### src/rtl/mod4_mon_pkg.sv
// Shared types and helpers for the mod-4 sequence monitor.
// The state enum encoding is visible on the state output, so it must not change.
package mod4_mon_pkg;

    typedef enum logic [1:0] {
        ST_UNSYNC  = 2'd0,
        ST_ACQUIRE = 2'd1,
        ST_LOCKED  = 2'd2,
        ST_ILLEGAL = 2'd3
    } mon_state_e;

    localparam int MOD = 4;

    function automatic logic [1:0] next_cnt(input logic [1:0] x);
        return 2'((int'(x) + 1) % MOD);
    endfunction

endpackage

### src/rtl/mod4_sequence_monitor_sat_counter.sv
// Saturating up-counter with a synchronous clear that wins over increment.
module sat_counter #(
    parameter int W = 8
) (
    input  logic         clk,
    input  logic         rst,
    input  logic         clr,
    input  logic         inc,
    output logic [W-1:0] q
);

    logic [W-1:0] cnt_q;
    logic [W-1:0] cnt_d;

    always_comb begin
        cnt_d = cnt_q;
        if (clr) begin
            cnt_d = '0;
        end else if (inc && (cnt_q != {W{1'b1}})) begin
            cnt_d = cnt_q + 1'b1;
        end
    end

    always_ff @(posedge clk or posedge rst) begin
        if (rst) begin
            cnt_q <= '0;
        end else begin
            cnt_q <= cnt_d;
        end
    end

    assign q = cnt_q;

endmodule

### src/rtl/mod4_sequence_monitor.sv
// Checks that an upstream mod-4 count advances 0->1->2->3->0, locks onto it,
// and reports wraps and sequence errors through registered pulses and counters.
module mod4_sequence_monitor
    import mod4_mon_pkg::*;
#(
    parameter int WRAP_W   = 8,
    parameter int ERR_W    = 4,
    parameter int LOCK_CNT = 2
) (
    input  logic              clk,
    input  logic              rst,
    input  logic              en,
    input  logic [1:0]        cnt_in,
    input  logic              clr,
    output logic              locked,
    output logic              wrap_pulse,
    output logic              seq_err,
    output logic [WRAP_W-1:0] wrap_count,
    output logic [ERR_W-1:0]  err_count,
    output logic [1:0]        state
);

    mon_state_e state_q, state_d;
    logic [1:0] prev_q, prev_d;
    logic [2:0] run_q, run_d;
    logic       wrap_pulse_q, wrap_pulse_d;
    logic       seq_err_q, seq_err_d;
    logic       locked_q, locked_d;
    logic       match;

    assign match = (cnt_in == next_cnt(prev_q));

    always_comb begin
        state_d      = state_q;
        prev_d       = prev_q;
        run_d        = run_q;
        wrap_pulse_d = 1'b0;
        seq_err_d    = 1'b0;
        if (en) begin
            prev_d = cnt_in;
            case (state_q)
                ST_UNSYNC: begin
                    state_d = ST_ACQUIRE;
                    run_d   = '0;
                end
                ST_ACQUIRE: begin
                    if (match) begin
                        run_d = run_q + 3'd1;
                        if (run_d == 3'(LOCK_CNT)) begin
                            state_d = ST_LOCKED;
                        end
                    end else begin
                        run_d = '0;
                    end
                end
                ST_LOCKED: begin
                    if (match) begin
                        wrap_pulse_d = (prev_q == 2'd3) && (cnt_in == 2'd0);
                    end else begin
                        // A held value also lands here, since it is not prev+1.
                        seq_err_d = 1'b1;
                        state_d   = ST_ACQUIRE;
                        run_d     = '0;
                    end
                end
                default: begin
                    state_d = ST_UNSYNC;
                    run_d   = '0;
                end
            endcase
        end else if (state_q == ST_ILLEGAL) begin
            state_d = ST_UNSYNC;
        end
        locked_d = (state_d == ST_LOCKED);
    end

    always_ff @(posedge clk or posedge rst) begin
        if (rst) begin
            state_q      <= ST_UNSYNC;
            prev_q       <= '0;
            run_q        <= '0;
            wrap_pulse_q <= 1'b0;
            seq_err_q    <= 1'b0;
            locked_q     <= 1'b0;
        end else begin
            state_q      <= state_d;
            prev_q       <= prev_d;
            run_q        <= run_d;
            wrap_pulse_q <= wrap_pulse_d;
            seq_err_q    <= seq_err_d;
            locked_q     <= locked_d;
        end
    end

    sat_counter #(.W(WRAP_W)) u_wrap_cnt (
        .clk (clk),
        .rst (rst),
        .clr (clr),
        .inc (wrap_pulse_d),
        .q   (wrap_count)
    );

    sat_counter #(.W(ERR_W)) u_err_cnt (
        .clk (clk),
        .rst (rst),
        .clr (clr),
        .inc (seq_err_d),
        .q   (err_count)
    );

    assign locked     = locked_q;
    assign wrap_pulse = wrap_pulse_q;
    assign seq_err    = seq_err_q;
    assign state      = state_q;

endmodule

### config.mk
export PLATFORM = asap7
export DESIGN_NAME = mod4_sequence_monitor
export DESIGN_NICKNAME = d
export VERILOG_FILES = /design/src/rtl/mod4_mon_pkg.sv /design/src/rtl/mod4_sequence_monitor_sat_counter.sv /design/src/rtl/mod4_sequence_monitor.sv
export SDC_FILE = /design/constraint.sdc
export NUM_CORES = 1
export LEC_CHECK = 0
export BUFFER_PORTS_ARGS = -buffer_cell BUFx2_ASAP7_75t_R
export CORE_MARGIN = 1
export CORE_UTILIZATION = 29
export CORNER = BC
export DETAILED_ROUTE_END_ITERATION = 8
export PLACE_DENSITY = 0.54
export REMOVE_ABC_BUFFERS = 1
export SLEW_MARGIN = 30
export SYNTH_ARGS = -nofsm -noshare
export SYNTH_HDL_FRONTEND = slang
export SYNTH_SLANG_ARGS = --single-unit
### constraint.sdc
# times in ps, capacitances in fF
create_clock -name clk -period 360 [get_ports clk]
set_clock_uncertainty 5 [all_clocks]
set_input_delay 18 -clock clk [delete_from_list [all_inputs] [get_ports clk]]
set_output_delay 18 -clock clk [all_outputs]
set_load 10 [all_outputs]
**Yosys cells after proc, flatten, opt, wreduce, memory -nomap -nowiden**

Index checks and enable logic that the tools add are counted.

- Register bits: 22
- Input bits: 6
- Output and inout port bits: 17
- Logic and storage cells: 49

- Eq/ne operators: 10
- Muxes and demuxes: 19
- $add $sub $neg: 4
- Reductions and logical operators: 8

Operator list:

| cell | number |
|---|---|
| $mux W8 | 2 |
| $mux W2 | 5 |
| $add A8 B1 Y8 const B | 1 |
| $eq A2 B2 Y1 const B | 4 |
| $mux W4 | 2 |
| $ne A8 B8 Y1 const B | 1 |
| $mux W1 | 6 |
| $mux W3 | 2 |
| $pmux W2 S3 | 1 |
| $pmux W3 S2 | 1 |
| $add A4 B1 Y4 const B | 1 |
| $logic_not A2 Y1 | 2 |
| $ne A4 B4 Y1 const B | 1 |
| $reduce_bool A2 Y1 | 2 |
| $add A3 B1 Y3 const B | 1 |
| $eq A3 B2 Y1 const B | 1 |
| $logic_and A1 B1 Y1 | 3 |
| $add A2 B1 Y2 const B | 1 |
| $eq A2 B1 Y1 const B | 1 |
| $eq A2 B2 Y1 | 1 |
| $ne A2 B2 Y1 const B | 1 |
| $reduce_and A2 Y1 | 1 |

**Depth between registers and ports, before layout**

Gate-level depths: netlist of the first run.

- Depth after elaboration: 8
- Mapped depth: 6
- Gate-level depth less buffers: 5

**By module**

From an unflattened synthesis of the first run, not the netlist that was laid out.

- Cells, all modules: 134
- Area, all modules: 18.035 sq um

Modules (own cells, without submodules):

| module | times used | cells an instance | area each (sq um) |
|---|---|---|---|
| mod4_sequence_monitor | 1 | 64 | 8.573 |
| sat_counter (u_wrap_cnt) | 1 | 46 | 6.255 |
| sat_counter (u_err_cnt) | 1 | 24 | 3.208 |

**Worst setup path before layout of the first run**

OpenSTA, ideal clock, no wires.

- Path type: register to register
- Start point: reg locked (netlist name)
- End point: reg u_wrap_cnt.cnt_q[5] (netlist: u_wrap_cnt.q[5])
- Setup time: 14.7 ps
- Stages on the path, launching flop included: 7
- Period minus slack after synthesis: 212.7 ps
- Arrival time: 193.1 ps
- Setup slack: 147.3 ps
- Path buffers: 1
- Cell sequence: DFFASRHQNx1 > INVx2 > AND5x1 > BUFx6f > AND5x1 > XNOR2x2 > AND2x2

RTL lines:

| item | line | RTL |
|---|---|---|
| end signal: assignment | mod4_sequence_monitor_sat_counter.sv:28 | `cnt_q <= cnt_d;` |
| end: declaration | mod4_sequence_monitor_sat_counter.sv:12 | `logic [W-1:0] cnt_q;` |

==> results of run 1 <==
==> what timing repair did <==
action / CTS / global route
endpoints found under the setup margin: 0 / 0
hold endpoints to repair: 6 / 0
setup buffers: 0 / 0
hold buffers: 6 / 0
==> routing by layer <==
| metal | global-route usage [%] | vias to the layer above | share of wire [%] |
|---|---|---|---|
| M4 | 1.27 | 10 | 5.2 |
| M6 | 0 | 0 | 0 |
| M2 | 9.37 | 666 | 42 |
| M5 | 1.32 | 0 | 2.3 |
| M1 | - | 487 | - |
| M7 | 0 | - | 0 |
| M3 | 8.09 | 38 | 50 |
==> through the flow <==
stage / hold slack [ps] / setup slack (ps) / util, %
final: 6.22 / 151 / 37.8
after global routing: 5.19 / 147 / 37.8
after CTS: 5.01 / 150 / 37.8
after detailed placement: 26.5 / 155 / 36.2
after global placement: 26.8 / 157 / 36.2
after floorplan: 7.11 / 128 / -
==> critical path, stage by stage (launching register included) <==
cell and delay [ps]:
DFFASRHQNx1 56, INVx2 16, AND5x1 47, AND5x1 36
XNOR2x2 22, AND2x2 14
==> Yosys cell counts, types with 3 or more instances <==
cell,n
DFFASRHQNx1,21
INVx1,21
AND3x1,10
OA21x2,8
NAND2x1,7
NOR2x1,7
OR3x1,6
AO21x1,5
AND2x2,4
OR4x1,4
XNOR2x2,4
OA211x2,3
OAI21x1,3
OAI22x1,3
==> how the worst max path moves through the flow <==
stage | from | to | slack, ps
final | locked$_DFF_PP0_ | u_wrap_cnt.q[5]$_DFFE_PP0P_ | 151
after global routing | prev_q[0]$_DFFE_PP0P_ | u_wrap_cnt.q[4]$_DFFE_PP0P_ | 147
after CTS | prev_q[0]$_DFFE_PP0P_ | u_wrap_cnt.q[4]$_DFFE_PP0P_ | 150
after detailed placement | locked$_DFF_PP0_ | u_wrap_cnt.q[5]$_DFFE_PP0P_ | 155
after global placement | locked$_DFF_PP0_ | u_wrap_cnt.q[5]$_DFFE_PP0P_ | 157
after floorplan | locked$_DFF_PP0_ | u_wrap_cnt.q[5]$_DFFE_PP0P_ | 128
==> power groups by stage <==
| stage | registers (mW) | clock network (mW) | logic [mW] |
|---|---|---|---|
| 6_report | 0.0610 | 0.0580 | 0.0306 |
| 5_1_grt | 0.0614 | 0.0614 | 0.0321 |
| 4_1_cts | 0.0610 | 0.0599 | 0.0306 |
| 3_5_place_dp | 0.0628 | 0 | 0.0292 |
| 3_3_place_gp | 0.0627 | 0 | 0.0291 |
| 2_1_floorplan | 0.0623 | 0 | 0.0238 |
==> final cells by class <==
class	instances	share of cell area, %
clock buffer	4	2.07
tie	21	4.20
tap	56	7.46
sequential	21	36.4
multi-input combinational	76	36.1
inverter	22	4.46
timing repair buffer	28	9.33
==> flip-flops by register name (all words and copies together), names as in the netlist <==
name,cells
prev_q,2
locked,1
run_q,3
u_err_cnt.q,4
state,1
wrap_pulse,1
seq_err,1
u_wrap_cnt.q,8
==> kinds of logic (layout without fill, tap and decap cells) <==
logic type | after synthesis | after routing
AOI/OAI and AO/OA | 24 | 24
xor gates and xnor gates | 5 | 5
buffers and inverters | 27 | 54
DFF | 21 | 21
other | 1 | 21
and+or+nand+nor | 47 | 47
==> results_dict.tcl, run 1 <==
set metrics [dict create \
    dp_cells 218 \
    hp-class "primary input to flip-flop" \
    grt_overflow 0 \
    wirelength_um 308 \
    cp_max_fo 10 \
    wl_m2_um 130 \
    num_antenna_cells 0 \
    grt_pass1_wl_um 520 \
    grt_max_degree 22 \
    seq_area_frac_synth_pct 45.9 \
    track_usage_pct 4.12 \
    via_per_inst 5.27 \
    core_area_um2 58.0 \
    maxCapViolCount 0 \
    critPathLaunchType "flip-flop" \
    cts_tree "built" \
    ir_worst_vdd_uv 2330 \
    power_frac_seq_pct 40.8 \
    timing.rr.end "u_wrap_cnt.q[5]$_DFFE_PP0P_" \
    root_buffer "BUFx2" \
    timing_worst_setup_path_type "flip-flop to flip-flop" \
    drt_iter0_markers 4 \
    cts_resized 0 \
    cts_buffers 3 \
    routed-wl-m3_um 153 \
    grt_pass1_vias 1168 \
    yosys.area_share.adder_pct 0 \
    rr_worst_depth 5 \
    rows 28 \
    die_height_um 9.73 \
    m4_wirelength_um 16 \
    p_int_mw 0.0977 \
    drtPass1Iterations 3 \
    layout_common_cells "BUFx2, INVx1, DFFASRHQNx1, TIEHIx1, AND3x1" \
    drive_gt1_share_pct 32.0 \
    fillers 297 \
    ant_nets 0 \
    yosys.area.top_type "DFFASRHQNx1" \
    relSlewSlack_pct 58.9 \
    yosys.area_share.simple_pct 25.7 \
    avgSynthCellArea_um2 0.139 \
    rsz0062_at_grt "no" \
    yosys.area.top_type_share_pct 45.9 \
    power_frac_comb_pct 20.4 \
    fin_cells 228 \
    synth_comb_area_leader "simple AND/OR/NAND/NOR gates" \
    cts_buffer_depth 2 \
    fin_tns_setup_ps 0 \
    syn_inst 125 \
    route.vias.total 1201 \
    synth_warnings 1 \
    min_to "prev_q[0]$_DFFE_PP0P_" \
    drc_errors 0 \
    r2r_slack_ps 151 \
    switchingPower_mw 0.0519 \
    routedWlPerCell_um 1.35 \
    leakagePower_nw 10.3 \
    synth-xor-area-share_pct 4.71 \
    fin_crit_sh_pct 58.0 \
    min_from "cnt_in[0]" \
    seq_area_um2 7.96 \
    syn_to_final_growth_pct 26.1 \
    critPathArrivalTime_ps 227 \
    synth_async_sr_flop_share_pct 100 \
    yosys.cell_types.count 26 \
    place_area_um2 21.0 \
    clock_sinks 21 \
    io_buffer_count 22 \
    nNetsFinal 179 \
    setup_viol_count_final 0 \
    synth_flop_cell "DFFASRHQNx1" \
    ys_seq_elements 21 \
    layout_commonest_cell "BUFx2" \
    die_area_um2 94.8 \
    required_ps 378 \
    clkPwrFrac_pct 38.8 \
    drv_slew 0 \
    design_area_um2 21.9 \
    synth_area_um2 17.4 \
    status "finished clean" \
    fin_total_pwr_mw 0.150 \
    synthTopCellsByArea "DFFASRHQNx1, INVx1, AND3x1" \
    insertion_delay_ps 35 \
    post-dp-hpwl_um 234 \
    hold_viol 0 \
    multiInputGateArea_um2 7.90 \
    rr_startpoint "locked$_DFF_PP0_" \
    switching_share_pct 34.7 \
    hold_depth 3 \
    powerDensity_nw_per_um2 6840 \
    num_io_pins 23 \
    htreeDepth 1 \
    die_x_um 9.73 \
    worst_pin_slew_ps 131 \
    endpoint_kind "flip-flop" \
    synth_compound_area_share_pct 15.1 \
    initial_core_util_pct 29.9 \
    clkTransAtPathRegs_ps 28 \
    min_period_ps 209 \
    max_freq_mhz 4790 \
    gp_congestion 0.535 \
]
Note: power is estimated with default switching activity, not from simulation.
==> run 2: changes to the inputs <==
Clock period 360 ps to 200 ps, I/O delays scaled along.
==> results_dict.tcl, run 2 (same netlist as run 1, synthesis figures left out) <==
set metrics [dict create \
    relSlewSlack_pct 59.3 \
    route.vias.total 1343 \
    clock_sinks 21 \
    routedWlPerCell_um 1.36 \
    hold_depth 4 \
    required_ps 217 \
    die_area_um2 94.8 \
    fin_total_pwr_mw 0.248 \
    slowest_delay_ps 55 \
    critPathLaunchType "flip-flop" \
    grt_pass1_vias 1279 \
    r2r_slack_ps 2 \
    grt_overflow 0 \
    grt_pass1_wl_um 567 \
    maxCapViolCount 0 \
    status "finished clean" \
    fin_cells 245 \
    num_io_pins 23 \
    powerDensity_nw_per_um2 10700 \
    critPathArrivalTime_ps 215 \
    die_height_um 9.73 \
    root_buffer "BUFx2" \
    seq_area_um2 7.96 \
    rr_worst_depth 5 \
    via_per_inst 5.48 \
    utilization_pct 40.0 \
    endpoint_kind "flip-flop" \
    gp_congestion 0.515 \
    initial_core_util_pct 29.9 \
    max_freq_mhz 5050 \
    timing_worst_setup_path_type "flip-flop to flip-flop" \
    drtPass1Iterations 2 \
    rr_startpoint "prev_q[1]$_DFFE_PP0P_" \
    drive_gt1_share_pct 38.6 \
    drt_iter0_markers 11 \
    grt_max_degree 22 \
    track_usage_pct 4.53 \
    wirelength_um 332 \
    fin_crit_sh_pct 99.0 \
    insertion_delay_ps 35 \
    core_area_um2 58.0 \
    nNetsFinal 196 \
    cts_buffers 3 \
    htreeDepth 1 \
    drv_slew 0 \
    ir_worst_vdd_uv 2620 \
    cp_top_family "simple AND/OR/NAND/NOR gates" \
    rows 28 \
    crit_chain "NOR2x1 -> AND5x1 -> AND4x1 -> XNOR2x2 -> AND2x2" \
    multiInputGateArea_um2 7.92 \
    hold_ws_ps 6.16 \
    num_antenna_cells 0 \
    cts_buffer_depth 2 \
    cp_max_fo 8 \
    layout_common_cells "BUFx2, INVx1, DFFASRHQNx1, TIEHIx1, BUFx3" \
    min_from "en" \
    fillers 298 \
    largest_reg_flops 8 \
    syn_to_final_growth_pct 33.5 \
    ant_nets 0 \
    min_to "locked$_DFF_PP0_" \
    leakagePower_nw 11.8 \
    setup_viol_count_final 0 \
    cts_tree "built" \
    die_x_um 9.73 \
    drc_errors 0 \
    layout_commonest_cell "BUFx2" \
    min_period_ps 198 \
    post-dp-hpwl_um 259 \
    dp_cells 230 \
    worst_pin_slew_ps 130 \
    timing.rr.end "u_wrap_cnt.q[4]$_DFFE_PP0P_" \
    cpMaxStageDelayCell "DFFASRHQNx1" \
    hold_viol 0 \
    crit_buf_inv 0 \
    io_buffer_count 22 \
    fin_tns_setup_ps 0 \
    clkTransAtPathRegs_ps 26 \
    hp-class "primary input to flip-flop" \
]
==> run 2: cell count changes in the layout (fill, tap and decap cells not counted) <==
cell and change:
BUFx3 +13, BUFx2 +5, BUFx12 -1, OR4x1 -1, OR4x2 +1
==> run 2: area by class of cell <==
class | count | share of cell area [%]
sequential | 21 | 34.4
tap | 56 | 7.05
inverter | 22 | 4.22
timing repair buffer | 45 | 15.0
multi-input combinational | 76 | 34.2
tie | 21 | 3.96
clock buffer | 4 | 1.26
==> run 2: worst max-delay path by stage <==
stage / from / end / slack [ps] / depth (start not counted)
detailed placement: prev_q[1]$_DFFE_PP0P_ / u_err_cnt.q[0]$_DFFE_PP0P_ / 0.9 / 5
global route: prev_q[1]$_DFFE_PP0P_ / u_wrap_cnt.q[4]$_DFFE_PP0P_ / -0.03 / 5
CTS: prev_q[1]$_DFFE_PP0P_ / u_wrap_cnt.q[4]$_DFFE_PP0P_ / 0.5 / 5
global placement: prev_q[1]$_DFFE_PP0P_ / u_err_cnt.q[0]$_DFFE_PP0P_ / 2 / 5
floorplan: locked$_DFF_PP0_ / u_wrap_cnt.q[5]$_DFFE_PP0P_ / -32 / 5
finish: prev_q[1]$_DFFE_PP0P_ / u_wrap_cnt.q[4]$_DFFE_PP0P_ / 2 / 5
==> run 2: report_power, final <==
| group | internal (mW) | switching (mW) | total [mW] | leakage (nW) |
|---|---|---|---|---|
| sequential | 0.100 | 0.00701 | 0.107 | 2.17 |
| combinational | 0.0275 | 0.0379 | 0.0654 | 9.46 |
| clock | 0.0268 | 0.0479 | 0.0748 | 0.174 |
==> run 2: worst reg2reg max path, stage by stage (launching register included) <==
cell	delay (ps)
DFFASRHQNx1	55
NOR2x1	10
AND5x1	46
AND4x1	33
XNOR2x2	23
AND2x2	14
==> run 2: stage by stage <==
stage | cell area [um^2] | setup slack, ps
after floorplan | 17.8 | -32.3
after global placement | 22.0 | 2.18
after detailed placement | 22.0 | 0.892
after CTS | 23.0 | 0.529
after global routing | 23.2 | -0.0307
final | 23.2 | 2.08
==> run 2: layer usage <==
layer | GRT usage [%] | wire length [um] | up-vias
M6 | 0 | 0 | 0
M1 | - | - | 522
M2 | 9.95 | 135 | 739
M7 | 0 | 0 | -
M3 | 8.96 | 160 | 69
M4 | 1.48 | 25 | 13
M5 | 1.63 | 10 | 0
==> run 2: repair_timing <==
| action | 4_1_cts | 5_1_grt |
|---|---|---|
| setup buffers | 0 | 1 |
| hold endpoints to repair | 14 | 1 |
| gates resized for setup | 1 | 0 |
| endpoints found under the setup margin | 1 | 3 |
| hold buffers | 9 | 1 |
| pin swaps | 0 | 1 |
==> run 3: changes to the inputs <==
Settings changed: BUFFER_PORTS_ARGS -buffer_cell BUFx2_ASAP7_75t_R to -buffer_cell BUFx4_ASAP7_75t_R, GPL_ROUTABILITY_DRIVEN set to 1, MAX_ROUTING_LAYER set to M5.
==> results_dict.tcl, run 3 (same netlist as run 1, synthesis figures left out) <==
set metrics [dict create \
    cp_top_family "simple AND/OR/NAND/NOR gates" \
    die_height_um 9.73 \
    initial_core_util_pct 29.9 \
    seq_area_um2 7.96 \
    drv_slew 0 \
    wl_m2_um 146 \
    drive_gt1_share_pct 38.2 \
    rr_startpoint "prev_q[1]$_DFFE_PP0P_" \
    cts_buffer_depth 2 \
    grt_overflow 0 \
    gp_congestion 0.563 \
    crit_end "u_err_cnt.q[0]$_DFFE_PP0P_" \
    timing.rr.end "u_err_cnt.q[0]$_DFFE_PP0P_" \
    layout_common_cells "BUFx4, INVx1, DFFASRHQNx1, TIEHIx1, BUFx3" \
    via_per_inst 5.54 \
    startpoint "prev_q[1]$_DFFE_PP0P_" \
    routed-wl-m3_um 173 \
    rows 28 \
    grt_max_degree 22 \
    clkTransAtPathRegs_ps 27 \
    maxCapViolCount 0 \
    cp_max_fo 7 \
    insertion_delay_ps 35 \
    htreeDepth 1 \
    fillers 314 \
    syn_to_final_growth_pct 37.1 \
    worst_pin_slew_ps 137 \
    critPathArrivalTime_ps 222 \
    status "finished clean" \
    pre_cts_slack_ps -0.0553 \
    rsz0062_at_grt "no" \
    min_period_ps 195 \
    core_area_um2 58.0 \
    die_area_um2 94.8 \
    hp-class "primary input to flip-flop" \
    grt_pass1_vias 1269 \
    post-dp-hpwl_um 266 \
    worst_slack_ps 4.90 \
    die_x_um 9.73 \
    powerDensity_nw_per_um2 10500 \
    drt_iter0_markers 15 \
    fin_crit_sh_pct 97.6 \
    crit_buf_inv 0 \
    ir_worst_vdd_uv 3130 \
    multiInputGateArea_um2 8.09 \
    relSlewSlack_pct 57.1 \
    num_antenna_cells 0 \
    cts_buffers 3 \
    r2r_slack_ps 5 \
    timing_worst_setup_path_type "flip-flop to flip-flop" \
    track_usage_pct 6.10 \
    crit_cells 5 \
    largest_reg_flops 8 \
    num_io_pins 23 \
    endpoint_kind "flip-flop" \
    ant_nets 0 \
    critPathLaunchType "flip-flop" \
    layout_commonest_cell "BUFx4" \
    leakagePower_nw 12.7 \
    slowest_delay_ps 55 \
    routedWlPerCell_um 1.46 \
    hold_viol 0 \
    drc_errors 0 \
    setup_viol_count_final 0 \
    rr_worst_depth 5 \
    max_freq_mhz 5130 \
    root_buffer "BUFx2" \
    drtPass1Iterations 4 \
    crit_chain "XOR2x1 -> AND3x1 -> OR4x2 -> OR3x1 -> OA211x2" \
    nNetsFinal 193 \
    route.vias.total 1340 \
    m4_wirelength_um 24 \
    cts_tree "built" \
    wirelength_um 354 \
    hold_ws_ps 2.56 \
    cpMaxStageDelayCell "DFFASRHQNx1" \
    clock_sinks 21 \
    grt_pass1_wl_um 592 \
    io_buffer_count 22 \
    required_ps 227 \
]
run 3: worst reg2reg max path, stage by stage, from the launching register on:
cell         delay [ps]
DFFASRHQNx1          55
XOR2x1               26
AND3x1               20
OR4x2                39
OR3x1                23
OA211x2              25
run 3: routing by layer:
metal	global-route usage, %	share of wire [%]
M3	9.19	49
M6	-	0
M7	-	0
M5	1.23	2.5
M4	1.39	6.8
M2	11.0	41
run 3: per-stage QoR:
| stage | total power [mW] | setup TNS [ps] | cell area, um^2 | std cells | utilization [%] |
|---|---|---|---|---|---|
| after floorplan | 0.155 | -146 | 17.8 | 140 | - |
| after global placement | 0.173 | 0 | 22.7 | 230 | 39.1 |
| after detailed placement | 0.173 | -0.0553 | 22.7 | 230 | 39.1 |
| after CTS | 0.252 | 0 | 23.5 | 241 | 40.6 |
| after global routing | 0.260 | 0 | 23.8 | 242 | 41.0 |
| final | 0.250 | 0 | 23.8 | 242 | 41.0 |
run 3: area by class of cell:
type,instances,area share (%)
inverters,22,4.11
clock buffers,4,1.23
repair buffers,42,16.4
flip-flops and latches,21,33.5
tie cells,21,3.86
well taps,56,6.87
multi-input cells,76,34.0
run 3: worst min-delay path by stage:
stage | from | endpoint | slack [ps] | cells past startpoint
floorplan | clr | u_err_cnt.q[3]$_DFFE_PP0P_ | -0.9 | 1
global placement | clr | u_err_cnt.q[3]$_DFFE_PP0P_ | 20 | 2
detailed placement | clr | u_err_cnt.q[3]$_DFFE_PP0P_ | 20 | 2
CTS | cnt_in[0] | prev_q[0]$_DFFE_PP0P_ | 2 | 3
global route | cnt_in[0] | prev_q[0]$_DFFE_PP0P_ | 1 | 3
finish | cnt_in[0] | prev_q[0]$_DFFE_PP0P_ | 3 | 3
run 3: power by group:
| part | switching [mW] | total (mW) | internal (mW) |
|---|---|---|---|
| clock | 0.0487 | 0.0755 | 0.0269 |
| combinational | 0.0384 | 0.0670 | 0.0286 |
| sequential | 0.00724 | 0.108 | 0.101 |
| total | 0.0943 | 0.250 | 0.156 |
run 3: what timing repair did:
action	4_1_cts	5_1_grt
setup buffers	1	1
setup endpoints to repair	2	3
gates resized for setup	1	1
hold buffers	6	0
pin swaps	0	1
hold endpoints to repair	10	0
